--- src/rtl/nx_node_router.sv ---
// nx_node_router: 5-source round-robin mesh node router with four outbound FIFOs and a local deliver register.
// Define NX_ROUTER_STATS_EN to add per-destination saturating message counters.
module nx_node_router #(
    parameter int MSG_W      = 31,
    parameter int ROW_W      = 4,
    parameter int COL_W      = 4,
    parameter int FIFO_DEPTH = 2
) (
    input  logic                         i_clk,
    input  logic                         i_rst,
    input  logic [ROW_W+COL_W-1:0]       i_node_id,
    input  logic                         i_idle,
    output logic                         o_idle,
    input  logic [3:0][MSG_W-1:0]        i_inbound_data,
    input  logic [3:0]                   i_inbound_valid,
    output logic [3:0]                   o_inbound_ready,
    input  logic [MSG_W-1:0]             i_inject_data,
    input  logic                         i_inject_valid,
    output logic                         o_inject_ready,
    output logic [3:0][MSG_W-1:0]        o_outbound_data,
    output logic [3:0]                   o_outbound_valid,
    input  logic [3:0]                   i_outbound_ready,
    input  logic [3:0]                   i_outbound_present,
    output logic [MSG_W-1:0]             o_deliver_data,
    output logic                         o_deliver_valid,
    input  logic                         i_deliver_ready
`ifdef NX_ROUTER_STATS_EN
    ,
    input  logic                         i_stat_clear,
    output logic [4:0][15:0]             o_stat_count
`endif
);

    localparam int AW = (FIFO_DEPTH > 1) ? $clog2(FIFO_DEPTH) : 1;
    localparam int CW = AW + 1;

    // Destination codes: 0..3 = N/E/S/W outbound, 4 = local deliver.
    function automatic logic [2:0] route_dest(
        input logic [MSG_W-1:0]       d,
        input logic [ROW_W+COL_W-1:0] own,
        input logic [3:0]             pres
    );
        logic [ROW_W-1:0] row, own_row;
        logic [COL_W-1:0] col, own_col;
        row     = d[MSG_W-1 -: ROW_W];
        col     = d[MSG_W-ROW_W-1 -: COL_W];
        own_row = own[ROW_W+COL_W-1 -: ROW_W];
        own_col = own[COL_W-1:0];
        if (row < own_row)      route_dest = pres[0] ? 3'd0 : 3'd1;
        else if (row > own_row) route_dest = pres[2] ? 3'd2 : 3'd3;
        else if (col < own_col) route_dest = pres[3] ? 3'd3 : 3'd0;
        else if (col > own_col) route_dest = pres[1] ? 3'd1 : 3'd2;
        else                    route_dest = 3'd4;
    endfunction

    logic [4:0][MSG_W-1:0] src_data;
    logic [4:0]            src_valid;
    logic [4:0][2:0]       src_dest;
    logic [4:0]            dest_ok;
    logic [4:0]            eligible;
    logic [4:0]            push;
    logic [3:0]            pop;
    logic [3:0]            fifo_empty;

    logic                  grant_valid;
    logic [2:0]            grant_idx;
    logic [2:0]            grant_dest;
    logic [MSG_W-1:0]      grant_data;
    logic [4:0]            grant_onehot;
    logic [3:0]            cand;

    logic [2:0]            ptr_q, ptr_d;
    logic                  dlv_valid_q, dlv_valid_d;
    logic [MSG_W-1:0]      dlv_data_q, dlv_data_d;
    logic                  idle_q, idle_d;

    assign src_data  = {i_inject_data, i_inbound_data};
    assign src_valid = {i_inject_valid, i_inbound_valid};

    genvar gi;
    generate
        for (gi = 0; gi < 5; gi++) begin : g_src
            assign src_dest[gi] = route_dest(src_data[gi], i_node_id, i_outbound_present);
            assign eligible[gi] = !i_rst && src_valid[gi] && dest_ok[src_dest[gi]];
            assign push[gi]     = grant_valid && (grant_dest == 3'(gi));
        end
    endgenerate

    // Scan the five sources starting at the pointer; first eligible wins.
    always_comb begin
        grant_valid = 1'b0;
        grant_idx   = '0;
        cand        = '0;
        for (int k = 0; k < 5; k++) begin
            cand = {1'b0, ptr_q} + 4'(k);
            if (cand >= 4'd5) cand = cand - 4'd5;
            if (!grant_valid && eligible[cand[2:0]]) begin
                grant_valid = 1'b1;
                grant_idx   = cand[2:0];
            end
        end
        grant_dest   = src_dest[grant_idx];
        grant_data   = src_data[grant_idx];
        grant_onehot = grant_valid ? (5'b00001 << grant_idx) : 5'b00000;
        ptr_d        = ptr_q;
        if (grant_valid) ptr_d = (grant_idx == 3'd4) ? 3'd0 : grant_idx + 3'd1;
    end

    assign o_inbound_ready = grant_onehot[3:0];
    assign o_inject_ready  = grant_onehot[4];

    generate
        for (gi = 0; gi < 4; gi++) begin : g_fifo
            logic [MSG_W-1:0] mem [FIFO_DEPTH];
            logic [AW-1:0]    wr_q, wr_d, rd_q, rd_d;
            logic [CW-1:0]    cnt_q, cnt_d;

            always_comb begin
                wr_d  = wr_q;
                rd_d  = rd_q;
                if (push[gi]) wr_d = wr_q + AW'(1);
                if (pop[gi])  rd_d = rd_q + AW'(1);
                cnt_d = cnt_q + CW'(push[gi]) - CW'(pop[gi]);
            end

            always_ff @(posedge i_clk or posedge i_rst) begin
                if (i_rst) begin
                    wr_q  <= '0;
                    rd_q  <= '0;
                    cnt_q <= '0;
                end else begin
                    wr_q  <= wr_d;
                    rd_q  <= rd_d;
                    cnt_q <= cnt_d;
                end
            end

            // Storage needs no reset: occupancy alone decides what is visible.
            always_ff @(posedge i_clk) begin
                if (push[gi]) mem[wr_q] <= grant_data;
            end

            assign o_outbound_valid[gi] = (cnt_q != '0);
            assign o_outbound_data[gi]  = mem[rd_q];
            assign pop[gi]              = o_outbound_valid[gi] && i_outbound_ready[gi];
            assign dest_ok[gi]          = (cnt_q != CW'(FIFO_DEPTH)) || pop[gi];
            assign fifo_empty[gi]       = (cnt_q == '0);
        end
    endgenerate

    assign dest_ok[4] = !dlv_valid_q || i_deliver_ready;

    always_comb begin
        dlv_valid_d = dlv_valid_q;
        dlv_data_d  = dlv_data_q;
        if (push[4]) begin
            dlv_valid_d = 1'b1;
            dlv_data_d  = grant_data;
        end else if (i_deliver_ready) begin
            dlv_valid_d = 1'b0;
        end
        idle_d = (&fifo_empty) && !dlv_valid_q && !(|i_inbound_valid) && !i_inject_valid;
    end

    always_ff @(posedge i_clk or posedge i_rst) begin
        if (i_rst) begin
            ptr_q       <= '0;
            dlv_valid_q <= 1'b0;
            dlv_data_q  <= '0;
            idle_q      <= 1'b0;
        end else begin
            ptr_q       <= ptr_d;
            dlv_valid_q <= dlv_valid_d;
            dlv_data_q  <= dlv_data_d;
            idle_q      <= idle_d;
        end
    end

    assign o_deliver_valid = dlv_valid_q;
    assign o_deliver_data  = dlv_data_q;
    assign o_idle          = idle_q && i_idle;

`ifdef NX_ROUTER_STATS_EN
    generate
        for (gi = 0; gi < 5; gi++) begin : g_stat
            logic [15:0] cnt_q, cnt_d;

            // Clear takes priority over a same-cycle increment.
            always_comb begin
                cnt_d = cnt_q;
                if (i_stat_clear)                     cnt_d = '0;
                else if (push[gi] && cnt_q != 16'hFFFF) cnt_d = cnt_q + 16'd1;
            end

            always_ff @(posedge i_clk or posedge i_rst) begin
                if (i_rst) cnt_q <= '0;
                else       cnt_q <= cnt_d;
            end

            assign o_stat_count[gi] = cnt_q;
        end
    endgenerate
`endif

endmodule

--- config.mk ---
export PLATFORM = asap7
export DESIGN_NAME = nx_node_router
export DESIGN_NICKNAME = d
export VERILOG_FILES = /design/src/rtl/nx_node_router.sv
export SDC_FILE = /design/constraint.sdc
export NUM_CORES = 1
export LEC_CHECK = 0
export BUFFER_PORTS_ARGS = -buffer_cell BUFx2_ASAP7_75t_R
export CAP_MARGIN = 20
export CORE_AREA = 1.5 1.5 30.6 30.8
export CORNER = TC
export CTS_BUF_LIST = BUFx8_ASAP7_75t_R BUFx16f_ASAP7_75t_R
export DETAILED_ROUTE_END_ITERATION = 8
export DIE_AREA = 0 0 32.1 32.3
export MAX_ROUTING_LAYER = M5
export PLACE_DENSITY = 0.62
export SYNTH_ARGS = -nofsm -noshare
export SYNTH_HDL_FRONTEND = slang
export SYNTH_SLANG_ARGS = --single-unit
--- constraint.sdc ---
# times in ps, capacitances in fF
create_clock -name i_clk -period 1579 [get_ports i_clk]
set_input_delay 78.95 -clock i_clk [delete_from_list [all_inputs] [get_ports i_clk]]
set_output_delay 78.95 -clock i_clk [all_outputs]
set_load 2 [all_outputs]
# == Yosys cells after proc, flatten, opt, wreduce, memory -nomap -nowiden ==
# Memories as Yosys holds them, arrays and structs flattened.
# Cells that the tools add are included.
# classes
addsub,26
order_cmp,36
eq_ne,9
shift,1
muxes,75
reduce_logical,52
# op_table
cell,count
2-to-1 mux 3 bit,32
binary-select mux 31 bit (select 3 bit),1
< comparator 3 x 4 -> 1 bit (second input constant),11
greater-than comparator 4 bit,10
< comparator 4 bit,10
2-to-1 mux 31 bit,1
binary-select mux 1 bit (select 3 bit),10
logical AND 1 bit,27
2-to-1 mux 1 bit,27
>= comparator 4 x 3 -> 1 bit (second input constant),4
subtractor 3 bit (second input constant),5
nonzero test 2 bit,5
binary-select mux 3 bit (select 3 bit),1
adder 1 bit (second input constant),8
adder 2 x 1 -> 2 bit,4
adder 3 x 2 -> 4 bit (second input constant),2
zero test 1 bit,8
zero test 2 bit,4
inequality test 2 bit (second input constant),4
subtractor 2 x 1 -> 2 bit,4
equality test 3 x 2 -> 1 bit (second input constant),2
equality test 3 bit (second input constant),2
logical OR 1 bit,5
2-to-1 mux 5 bit,1
10 further kinds,11
# totals
ff_bits,52
mem_bits_rw,248
out_inout_bits,166
memories,4
# mem_list
memory,words,word_bits,rd,rd_clocked_by_memory_dff,write_ports,line_no,rtl
g_fifo[0].mem,2,31,1,0,1,114,logic [MSG_W-1:0] mem [FIFO_DEPTH];
g_fifo[1].mem,2,31,1,0,1,114,
g_fifo[2].mem,2,31,1,0,1,114,
g_fifo[3].mem,2,31,1,0,1,114,

# == Depth between registers and ports, before layout ==
# Gate-level depths: netlist (run 1).
# depth
word_depth,29
mapped_depth,22
mapped_depth_nobuf,17

# == Worst setup path after synthesis (run 1) ==
# OpenSTA, ideal clock, no wires.
# synth_timing
kind,input to register
from,in i_rst
to,mem g_fifo[3].mem[0][0]
arrival_time_ps,755.5
required_time_ps,1561.5
slack_ps,806.0
cell_stages,16
n_path_buf,3
cell_sequence,INVx1 > OA211x2 > INVx1 > AO31x2 > NOR3x1 > AO21x1 > OR5x1 > OR3x1 > BUFx2 > AO21x1 > OAI21x1 > AO211x2 > BUFx2 > AND3x1 > BUFx3 > OA21x2
# synth_via
elab_chain_cells,24
word_cells_on_any_way,47
cone_classes,1 x eq/ne; 26 x mux; 20 x reduce/logical
# synth_lines
element,line_no,rtl
start: declaration,10,"input logic i_rst,"
zero test 1 bit (no source line) *,-,
logical AND 1 bit (2 in series),84,assign eligible[gi] = !i_rst && src_valid[gi] && dest_ok[src_dest[gi]];
binary-select mux 1 bit (select 3 bit),97,if (!grant_valid && eligible[cand[2:0]]) begin
2-to-1 mux 1 bit (not written as such),97,
2-to-1 mux 1 bit,97,
zero test 1 bit,97,
logical AND 1 bit,97,
2-to-1 mux 1 bit,97,
[7 not listed],-,
logical AND 1 bit,97,
2-to-1 mux 3 bit,97,
binary-select mux 3 bit (select 3 bit),102,grant_dest = src_dest[grant_idx];
2-to-1 mux 3 bit (not written as such),102,
equality test 3 x 2 -> 1 bit,85,assign push[gi] = grant_valid && (grant_dest == 3'(gi));
logical AND 1 bit,85,
2-to-1 mux 1 bit,140,if (push[gi]) mem[wr_q] <= grant_data;
2-to-1 mux 1 bit (not written as such),140,
end: declaration,114,
# Mark *: on every way between the ends. The rest lies on a longest branch, timed or not. The select of a mux whose other input is x is not followed.

# == Final worst setup path (run 1) ==
# layout_timing
from,reg ptr_q[1]
to,mem g_fifo[0].mem[0][12]
# layout_via
elab_chain_cells,23
word_cells_on_any_way,55
cone_classes,9 x add/sub; 5 x order compare; 31 x mux; 10 x reduce/logical
# layout_lines
element,line_no,rtl
start: declaration,72,"logic [2:0] ptr_q, ptr_d;"
start signal: assignment,172,ptr_q <= ptr_d;
branches (longest 23 deep; another with adder 3 x 1 -> 4 bit),-,
end: declaration,114,
# Parallel ways; which one is timed is not known. The select of a mux whose other input is x is not followed.

==> flow_summary.toml, run 1 <==
[finish]
drive_gt1_frac = 0.436
syn_to_final_growth_pct = 9.13
final_nets = 2741
antenna_cells = 0
layout_commonest_cell = "OA21x2"
final_cell_mix = "OA21x2, BUFx2, INVx1, DFFHQNx1, NAND2x1"

[critical_path]
worstSetupEndpointType = "flip-flop"
crit_type = "flip-flop to flip-flop"
rr_startpoint = "ptr_q[1]$_DFFE_PP0P_"
worstPathArrival_ps = 1142
worstReg2RegEnd = "g_fifo[0].mem[0][12]$_DFFE_PP_"
rr_worst_depth = 15
cp.required_ps = 1656
cp_max_fo = 88
r2r_slack_ps = 515
cp-start-kind = "flip-flop"

[clock_tree]
clock_sinks = 300
ctsHoldBuffers = 0
tritoncts = "done"
cts-resized-gates = 0
cts.root.buffer_cell = "BUFx8"
insertion_delay_ps = 90
htreeDepth = 1
cts_buffer_depth = 3
clk_pin_slew_ps = 19
postCtsSetupBuffers = 0
cts_made_buffers = 18

[global_routing]
overflow = 0
grt_pass1_wl_um = 12700
grt_pass1_vias = 20500
grt_max_degree = 135
use_m3 = 0.205
track_usage = 0.128
busiest_layer = "M2"
gr-usage-m4 = 0.0369
use_m2 = 0.219

[place]
io_buffers = 345
dp_hpwl_um = 6270
place_congestion = 0.656

[synthesis]
yosys.cell_types.count = 45
synth-seq-area-share = 0.313
synth.top_cell.area_share = 0.246
async_reset_ff_frac = 0.173
ys_warn_count = 1
yosys_most_used_dff = "DFFHQNx1"
synth_top_area_cell = "DFFHQNx1"
syn_area_um2 = 294
syn_area_per_cell_um2 = 0.126
synthCells = 2332
ys_seq_elements = 300
synth.area.top_cells = "DFFHQNx1, OA21x2, DFFASRHQNx1, NAND2x1, OR5x1"

[die]
coreArea_um2 = 847
die_h_um = 32.3
initial_core_util = 0.347
fp-row-count = 108
io_pins = 346
die-area_um2 = 1040
die_w_um = 32.1

[detailed_routing]
wl_um = 8980
ant_nets = 0
avgViaCountPerCell = 8.15
dr.pass1.iters = 5
drtIter0Drc = 660
avgRoutedWirePerCell_um = 3.16
vias = 23200
drc = 0

[sta]
clock_skew_ps = 9.52
hold_ws_ps = 38.9
tightest_slew_ps = 279
slew-limit-headroom = 0.129
finalHoldViolCount = 0
finalMaxSlewViolations = 0
grt_setup_unrepaired = "false"
fin_crit_ps = 1064
fmax_ghz = 0.939
finalSetupTns_ps = 0
setup_viol = 0
period_share = 0.674

[run_status]
status = "complete, no violations"

[flow_run]
drv_cap = 0

[hold_path]
min_to = "g_fifo[3].cnt_q[1]$_DFF_PP0_"
worstHoldPathType = "input pin to flip-flop"
hold_path_depth = 4
min-delay-start = "i_outbound_ready[3]"
cell families (layout without fill, tap and decap cells):
logic type	count (synthesis)	after routing	share of synthesized area
AOI/OAI and AO/OA	769	769	0.323
adders and majority gates	5	5	0.00223
other	1	52	0.000149
DFF	300	300	0.313
xor gates and xnor gates	54	54	0.0297
buffers and inverters	547	737	0.113
and+or+nand+nor	656	656	0.219
cells in the mapped netlist (36+ instances only):
| cell | n |
|---|---|
| AND2x2 | 70 |
| OA21x2 | 470 |
| BUFx2 | 166 |
| AO31x2 | 48 |
| INVx1 | 336 |
| AO221x1 | 49 |
| DFFHQNx1 | 248 |
| OR4x1 | 134 |
| AO21x1 | 65 |
| OR5x1 | 127 |
| AND3x1 | 36 |
| DFFASRHQNx1 | 52 |
| XNOR2x2 | 38 |
| NAND2x1 | 204 |
layer usage:
metal,part of all wire,wire (um),vias up
M6,0,0,0
M1,-,-,8657
M5,0.029,261,0
M3,0.49,4380,1565
M2,0.37,3340,12700
M4,0.11,998,217
M7,0,0,-
through the flow:
step | util | std cells | area, um2 | setup slack, ps
floorplan | - | 2383 | 296 | 806
global placement | 0.369 | 2811 | 313 | 521
detailed placement | 0.369 | 2811 | 313 | 497
CTS | 0.378 | 2843 | 320 | 569
global route | 0.379 | 2844 | 321 | 499
finish | 0.379 | 2844 | 321 | 515
critical path: stages (launching register included):
cell and delay (ps):
DFFASRHQNx1 105, INVx1 62, OR3x1 59, NAND2x1 39
OA21x2 32, AO221x1 28, AO31x2 27, AND3x1 33
AOI21x1 16, BUFx3 53, INVx1 154, AOI221x1 80
AO221x2 97, BUFx3 94, OR5x1 65, OA21x2 21
how the worst max path moves through the flow:
stage	to	slack (ps)	startpoint	cells past startpoint
after global placement	g_fifo[0].mem[0][15]$_DFFE_PP_	521	i_node_id[7]	20
final	g_fifo[0].mem[0][12]$_DFFE_PP_	515	ptr_q[1]$_DFFE_PP0P_	15
after global routing	g_fifo[2].mem[1][3]$_DFFE_PP_	499	g_fifo[1].cnt_q[1]$_DFF_PP0_	18
after CTS	g_fifo[0].mem[0][17]$_DFFE_PP_	569	g_fifo[1].cnt_q[0]$_DFF_PP0_	17
after floorplan	g_fifo[3].mem[0][0]$_DFFE_PP_	806	i_rst	16
after detailed placement	g_fifo[0].mem[0][15]$_DFFE_PP_	497	i_node_id[7]	20
cell type report:
cell class                 count  area (um2)
fill                        4014         526
multi-input combinational   1484         169
sequential                   300        92.0
timing repair buffer         365        27.3
inverter                     340        14.9
tap                          271        7.90
clock buffer                  22        6.47
tie                           52        2.27
clock inverter                10        1.09
state kept, by name, indices dropped and copies added, names as in the netlist:
| name | flops |
|---|---|
| g_fifo.mem | 248 |
| o_deliver_valid | 1 |
| g_fifo.cnt_q | 8 |
| o_deliver_data | 31 |
| g_fifo.rd_q | 4 |
| ptr_q | 3 |
| idle_q | 1 |
| g_fifo.wr_q | 4 |
Power of run 1 is left out: the tool's default activity adds up to more than one toggle a clock period on the data nets, which glitch-free logic cannot reach.
==> run 2, diff against run 1 <==
==> config.mk (replaced) <==
export PLATFORM = asap7
export DESIGN_NAME = nx_node_router
export DESIGN_NICKNAME = d
export VERILOG_FILES = /design/src/rtl/nx_node_router.sv
export SDC_FILE = /design/constraint.sdc
export NUM_CORES = 1
export LEC_CHECK = 0
export ABC_AREA = 1
export BUFFER_PORTS_ARGS = -buffer_cell BUFx2_ASAP7_75t_R
export CAP_MARGIN = 20
export CORE_AREA = 1.5 1.5 31.6 31.8
export CORNER = TC
export CTS_BUF_LIST = BUFx8_ASAP7_75t_R BUFx16f_ASAP7_75t_R
export DETAILED_ROUTE_END_ITERATION = 8
export DIE_AREA = 0 0 33.1 33.3
export MAX_ROUTING_LAYER = M5
export PLACE_DENSITY = 0.63
export SYNTH_ARGS = -nofsm -noshare
export SYNTH_HDL_FRONTEND = slang
export SYNTH_SLANG_ARGS = --single-unit
==> constraint.sdc (replaced) <==
# times in ps, capacitances in fF
create_clock -name i_clk -period 960 [get_ports i_clk]
set_input_delay 48 -clock i_clk [delete_from_list [all_inputs] [get_ports i_clk]]
set_output_delay 48 -clock i_clk [all_outputs]
set_load 2 [all_outputs]
==> run 2 against run 1 <==
  * Via count shrank 4.5%
  * Final cell count increased by 10%
  * Critical path type unchanged
  * Register-to-register slack worse by 400 ps
  * Critical endpoint is now g_fifo[0].mem[1][7]$_DFFE_PP_
==> flow_summary.toml, run 2 <==
[critical_path]
max_stage_delay_ps = 80
cp_max_fo = 45
crit_type = "flip-flop to flip-flop"
crit_slowest_cell = "DFFASRHQNx1"
worstPathArrival_ps = 912
path_cells = "INVx1 > NOR2x1 > INVx1 > AND2x2 > AO21x1 > INVx1 > NOR2x1 > NOR3x1 > OAI21x1 > NOR3x1 > NAND2x1 > NOR2x1 > NOR2x1 > NAND2x2 > INVx3 > NAND2x1 > AOI211x1 > NOR2x1 > NAND3x1 > BUFx6f > NOR3x1 > NOR2x1"
cp-start-kind = "flip-flop"
crit_family = "simple AND/OR/NAND/NOR gates"
crit_buf_inv = 5
cp.required_ps = 1029
crit_top_cell = "NOR2x1"
worstSetupEndpointType = "flip-flop"

[synthesis]
synth.top_cell.area_share = 0.231
yosys.area_share.adder = 0.00252
synth.area.top_cells = "DFFHQNx1, NOR2x1, AOI21x1, NAND3x1, OAI21x1"
ys_seq_elements = 300
yosysMostFrequentCell = "NOR2x1"
synthXorXnorAreaFrac = 0.0200
synth_comb_area_leader = "simple AND/OR/NAND/NOR gates"
synth-compound-area-share = 0.237
synth_simple_gate_area_share = 0.336
synthCells = 2552
syn_area_per_cell_um2 = 0.123
yosys.cell_types.count = 38
synth_common_cells = "NOR2x1, INVx1, DFFHQNx1, AOI21x1, OAI21x1"
synth_top_area_cell = "DFFHQNx1"
syn_area_um2 = 313
synth-seq-area-share = 0.294
async_reset_ff_frac = 0.173
yosys_most_used_dff = "DFFHQNx1"
ys_warn_count = 1

[finish]
final_nets = 3024
antenna_cells = 0
regMostFlops = "g_fifo.mem"
syn_to_final_growth_pct = 10.5
drive_gt1_frac = 0.197
regArea_um2 = 92.0
layout_commonest_cell = "NOR2x1"
multiInputGateArea_um2 = 186
final_cell_mix = "NOR2x1, INVx1, BUFx2, DFFHQNx1, AOI21x1"
stdcell_count = 3134
fillers = 4549
largest_register_ffs = 248

[sta]
slew-limit-headroom = 0.242
period_share = 0.878
tightest_slew_ps = 243
finalHoldViolCount = 0
fmax_ghz = 1.19
setup_viol = 0
finalMaxSlewViolations = 0
grt_setup_unrepaired = "false"
clock_skew_ps = 9.02
fin_crit_ps = 843
finalSetupTns_ps = 0
layout_setup_ws_ps = 117

[global_routing]
track_usage = 0.115
grt_pass1_vias = 19900
grt_pass1_wl_um = 12200
overflow = 0
grt_max_degree = 65

[detailed_routing]
drc = 0
wl_m4_um = 743
vias = 22100
wl_m2_um = 3450
dr.pass1.iters = 4
ant_nets = 0
avgViaCountPerCell = 7.07
wl_um = 8330
avgRoutedWirePerCell_um = 2.66
dr_wl_m3_um = 3920
drtIter0Drc = 502

[die]
die-area_um2 = 1100
fp-row-count = 111
coreArea_um2 = 901
die_h_um = 33.3
initial_core_util = 0.347
die_w_um = 33.1
io_pins = 346

[flow_run]
drv_cap = 0

[run_status]
status = "complete, no violations"

[clock_tree]
cts_buffer_depth = 3
cts_made_buffers = 18
insertion_delay_ps = 89
tritoncts = "done"
clock_sinks = 300
cts.root.buffer_cell = "BUFx8"
clk_pin_slew_ps = 21
htreeDepth = 1

[place]
dp_hpwl_um = 6280
placement.setup.worst_slack_ps = 76.6
io_buffers = 345
placedCellCount = 3096
place_congestion = 0.675

[hold_path]
worstHoldPathType = "input pin to asynchronous set/reset pin"
## run 2: cell count changes after synthesis, moves of 98 or more
cell     change
AO21x1     +131
AOI21x1    +221
NAND2x1     -98
NAND3x1    +151
NOR2x1     +430
NOR3x1     +133
OA21x2     -463
OAI21x1    +175
OR4x1      -134
OR5x1      -125
## run 2: logic make-up (layout without fill, tap and decap cells)
| logic type | after synthesis | after routing |
|---|---|---|
| other | 1 | 52 |
| AOI/OAI and AO/OA | 678 | 678 |
| and+or+nand+nor | 935 | 935 |
| DFF | 300 | 300 |
| adders and majority gates | 6 | 6 |
| xor gates and xnor gates | 39 | 39 |
| buffers and inverters | 593 | 846 |
## run 2: final timing paths
| path | from | end | slack, ps | cells after the start |
|---|---|---|---|---|
| min in group i_clk | i_outbound_ready[2] | g_fifo[2].rd_q$_DFFE_PP0P_ | 14 | 4 |
| setup reg to reg | ptr_q[2]$_DFFE_PP0P_ | g_fifo[0].mem[1][7]$_DFFE_PP_ | 117 | 22 |
| hold / removal | i_rst | g_fifo[0].rd_q$_DFFE_PP0P_ | 12 | 3 |
| max in group asynchronous | i_rst | o_deliver_data[2]$_DFFE_PP0P_ | 876 | 3 |
| hold reg to reg | g_fifo[3].mem[0][23]$_DFFE_PP_ | g_fifo[3].mem[0][23]$_DFFE_PP_ | 52 | 1 |
| setup / recovery | ptr_q[2]$_DFFE_PP0P_ | g_fifo[0].mem[1][7]$_DFFE_PP_ | 117 | 22 |
## run 2: worst reg2reg max path: stages, from the launching register on
cell and delay [ps]:
DFFASRHQNx1 80, INVx1 46, NOR2x1 30, INVx1 19
AND2x2 34, AO21x1 52, INVx1 43, NOR2x1 21
NOR3x1 19, OAI21x1 35, NOR3x1 37, NAND2x1 29
NOR2x1 16, NOR2x1 19, NAND2x2 37, INVx3 38
NAND2x1 33, AOI211x1 24, NOR2x1 32, NAND3x1 45
BUFx6f 55, NOR3x1 64, NOR2x1 16
## run 2: through the flow
step | hold slack, ps | instance area [um2] | util
5_1_grt | 11.3 | 346 | 0.384
3_5_place_dp | 51.7 | 338 | 0.375
3_3_place_gp | 51.6 | 337 | 0.374
6_report | 12.4 | 346 | 0.384
4_1_cts | 9.81 | 346 | 0.384
2_1_floorplan | 50.4 | 315 | -
## run 2: layout make-up
cell class              count  share of cell area
multi-input cells        1658               0.539
flip-flops and latches    300               0.266
repair buffers            404              0.0894
inverters                 410              0.0530
well taps                 278              0.0234
clock buffers              25              0.0211
tie cells                  52             0.00658
clock inverters             7             0.00152
## run 2: per-layer routing
layer / share of wire / track usage / vias up
M7: 0 / - / -
M6: 0 / - / 0
M5: 0.026 / 0.0135 / 0
M4: 0.089 / 0.0268 / 188
M3: 0.47 / 0.175 / 1042
M2: 0.41 / 0.216 / 12300
M1: - / - / 8657
## run 2: what timing repair did
action,4_1_cts,5_1_grt
gates resized for setup,0,0
endpoints found under the hold margin,5,0
setup buffers,0,0
hold buffers,6,0
Power of run 2 is left out for the same reason.
==> run 3, diff against run 2 <==
--- a/config.mk
+++ b/config.mk
@@ -13,6 +13,8 @@
 export CTS_BUF_LIST = BUFx8_ASAP7_75t_R BUFx16f_ASAP7_75t_R
 export DETAILED_ROUTE_END_ITERATION = 8
 export DIE_AREA = 0 0 33.1 33.3
+export GPL_ROUTABILITY_DRIVEN = 0
+export GPL_TIMING_DRIVEN = 0
 export MAX_ROUTING_LAYER = M5
 export PLACE_DENSITY = 0.63
 export SYNTH_ARGS = -nofsm -noshare
==> run 3 against run 2 <==
  * Sequential share of layout area is 0.79 points lower
  * Sequential cell count stayed put
  * Cell area is 3.1% higher
  * Worst setup slack better by 5.1 ps
  * Highest routed layer unchanged
==> flow_summary.toml, run 3 (synthesized netlist as in run 2, its figures left out) <==
[run_status]
status = "complete, no violations"

[detailed_routing]
drc = 0
ant_nets = 0
dr.pass1.iters = 4
wl_m2_um = 3700
dr_wl_m3_um = 4160
avgViaCountPerCell = 7.00
wl_um = 8910
wl_m4_um = 856
drtIter0Drc = 350
avgRoutedWirePerCell_um = 2.73
vias = 22800
topRoutingLayerUsed = "M5"

[finish]
regMostFlops = "g_fifo.mem"
drive_gt1_frac = 0.227
layout_commonest_cell = "BUFx2"
final_cell_mix = "BUFx2, NOR2x1, INVx1, DFFHQNx1, AOI21x1"
antenna_cells = 0
final_nets = 3148
largest_register_ffs = 248
syn_to_final_growth_pct = 13.9

[die]
initial_core_util = 0.347
die-area_um2 = 1100
die_w_um = 33.1
fp-row-count = 111
die_h_um = 33.3
coreArea_um2 = 901
io_pins = 346

[clock_tree]
htreeDepth = 1
cts-resized-gates = 0
tritoncts = "done"
insertion_delay_ps = 92
cts.root.buffer_cell = "BUFx8"
postCtsSetupBuffers = 0
ctsHoldBuffers = 6
cts_buffer_depth = 3
clock_sinks = 300
cts_made_buffers = 19
clk_pin_slew_ps = 16

[global_routing]
track_usage = 0.122
grt_max_degree = 32
overflow = 0
grt_pass1_vias = 20200
grt_pass1_wl_um = 12700

[sta]
slew-limit-headroom = 0.582
grt_setup_unrepaired = "false"
fmax_ghz = 1.19
tightest_slew_ps = 134
clock_skew_ps = 11.2
period_share = 0.873
finalHoldViolCount = 0
hold_ws_ps = 3.36
finalSetupTns_ps = 0
fin_crit_ps = 838
setup_viol = 0
finalMaxSlewViolations = 0

[critical_path]
worstPathArrival_ps = 790
cp_max_fo = 10
worstSetupEndpointType = "primary output"
crit_type = "flip-flop to primary output"
cp-start-kind = "flip-flop"
cp.required_ps = 912

[place]
io_buffers = 336
dp_hpwl_um = 6860

[flow_run]
drv_cap = 0

[hold_path]
worstHoldPathType = "input pin to flip-flop"
run 3: cell types whose count changed in the layout (fill, tap and decap cells not counted), moves of 5 or more:
cell | before | now
INVx2 | 11 | 6
BUFx4 | 0 | 8
BUFx3 | 42 | 31
BUFx2 | 351 | 454
BUFx6f | 10 | 30
INVx1 | 394 | 404
run 3: worst paths after layout:
kind | slack (ps) | to | cells after the start | from
worst max-delay path | 122 | o_inbound_ready[0] | 20 | ptr_q[2]$_DFFE_PP0P_
worst min-delay path | 3 | o_deliver_valid$_DFFE_PP0P_ | 3 | i_deliver_ready
worst max register to register | 162 | g_fifo[0].mem[1][14]$_DFFE_PP_ | 23 | ptr_q[2]$_DFFE_PP0P_
worst min register to register | 51 | g_fifo[1].mem[0][17]$_DFFE_PP_ | 1 | g_fifo[1].mem[0][17]$_DFFE_PP_
max in group asynchronous | 825 | o_deliver_data[1]$_DFFE_PP0P_ | 6 | i_rst
min in group asynchronous | 14 | ptr_q[2]$_DFFE_PP0P_ | 4 | i_rst
run 3: routing by layer:
layer / up-vias / track usage
M7: - / -
M4: 187 / 0.0322
M6: 0 / -
M5: 0 / 0.0112
M3: 1171 / 0.186
M2: 12600 / 0.227
M1: 8904 / -
run 3: through the flow:
step	setup slack [ps]	util	instances	instance area [um2]
2_1_floorplan	253	-	2603	315
3_3_place_gp	43.7	0.386	3217	348
3_5_place_dp	111	0.386	3219	348
4_1_cts	120	0.395	3259	356
5_1_grt	88.5	0.395	3259	356
6_report	122	0.395	3259	356
run 3: worst max-delay path, stage by stage (launching register included):
cell and delay (ps):
DFFASRHQNx1 79, INVx1 43, NOR2x1 29, INVx1 17, AND2x2 32, AO21x1 20, BUFx2 33, INVx1 30
NOR2x1 20, NOR3x1 19, OAI21x1 34, NOR3x1 36, NAND3x1 33, OR2x2 28, NAND2x1 12, INVx1 42
BUFx2 55, BUFx2 56, NAND2x1 25, NOR2x1 20, BUFx2 26
run 3: cell type report:
cell class,instances,area [um2]
Buffer,183,16.3
Clock buffer,23,6.65
Clock inverter,11,0.962
Fill cell,4656,545
Inverter,410,18.2
Multi-Input combinational cell,1658,186
Sequential cell,300,92.0
Tap cell,278,8.11
Tie cell,52,2.27
Timing Repair Buffer,344,25.5
Power of run 3 is left out for the same reason.
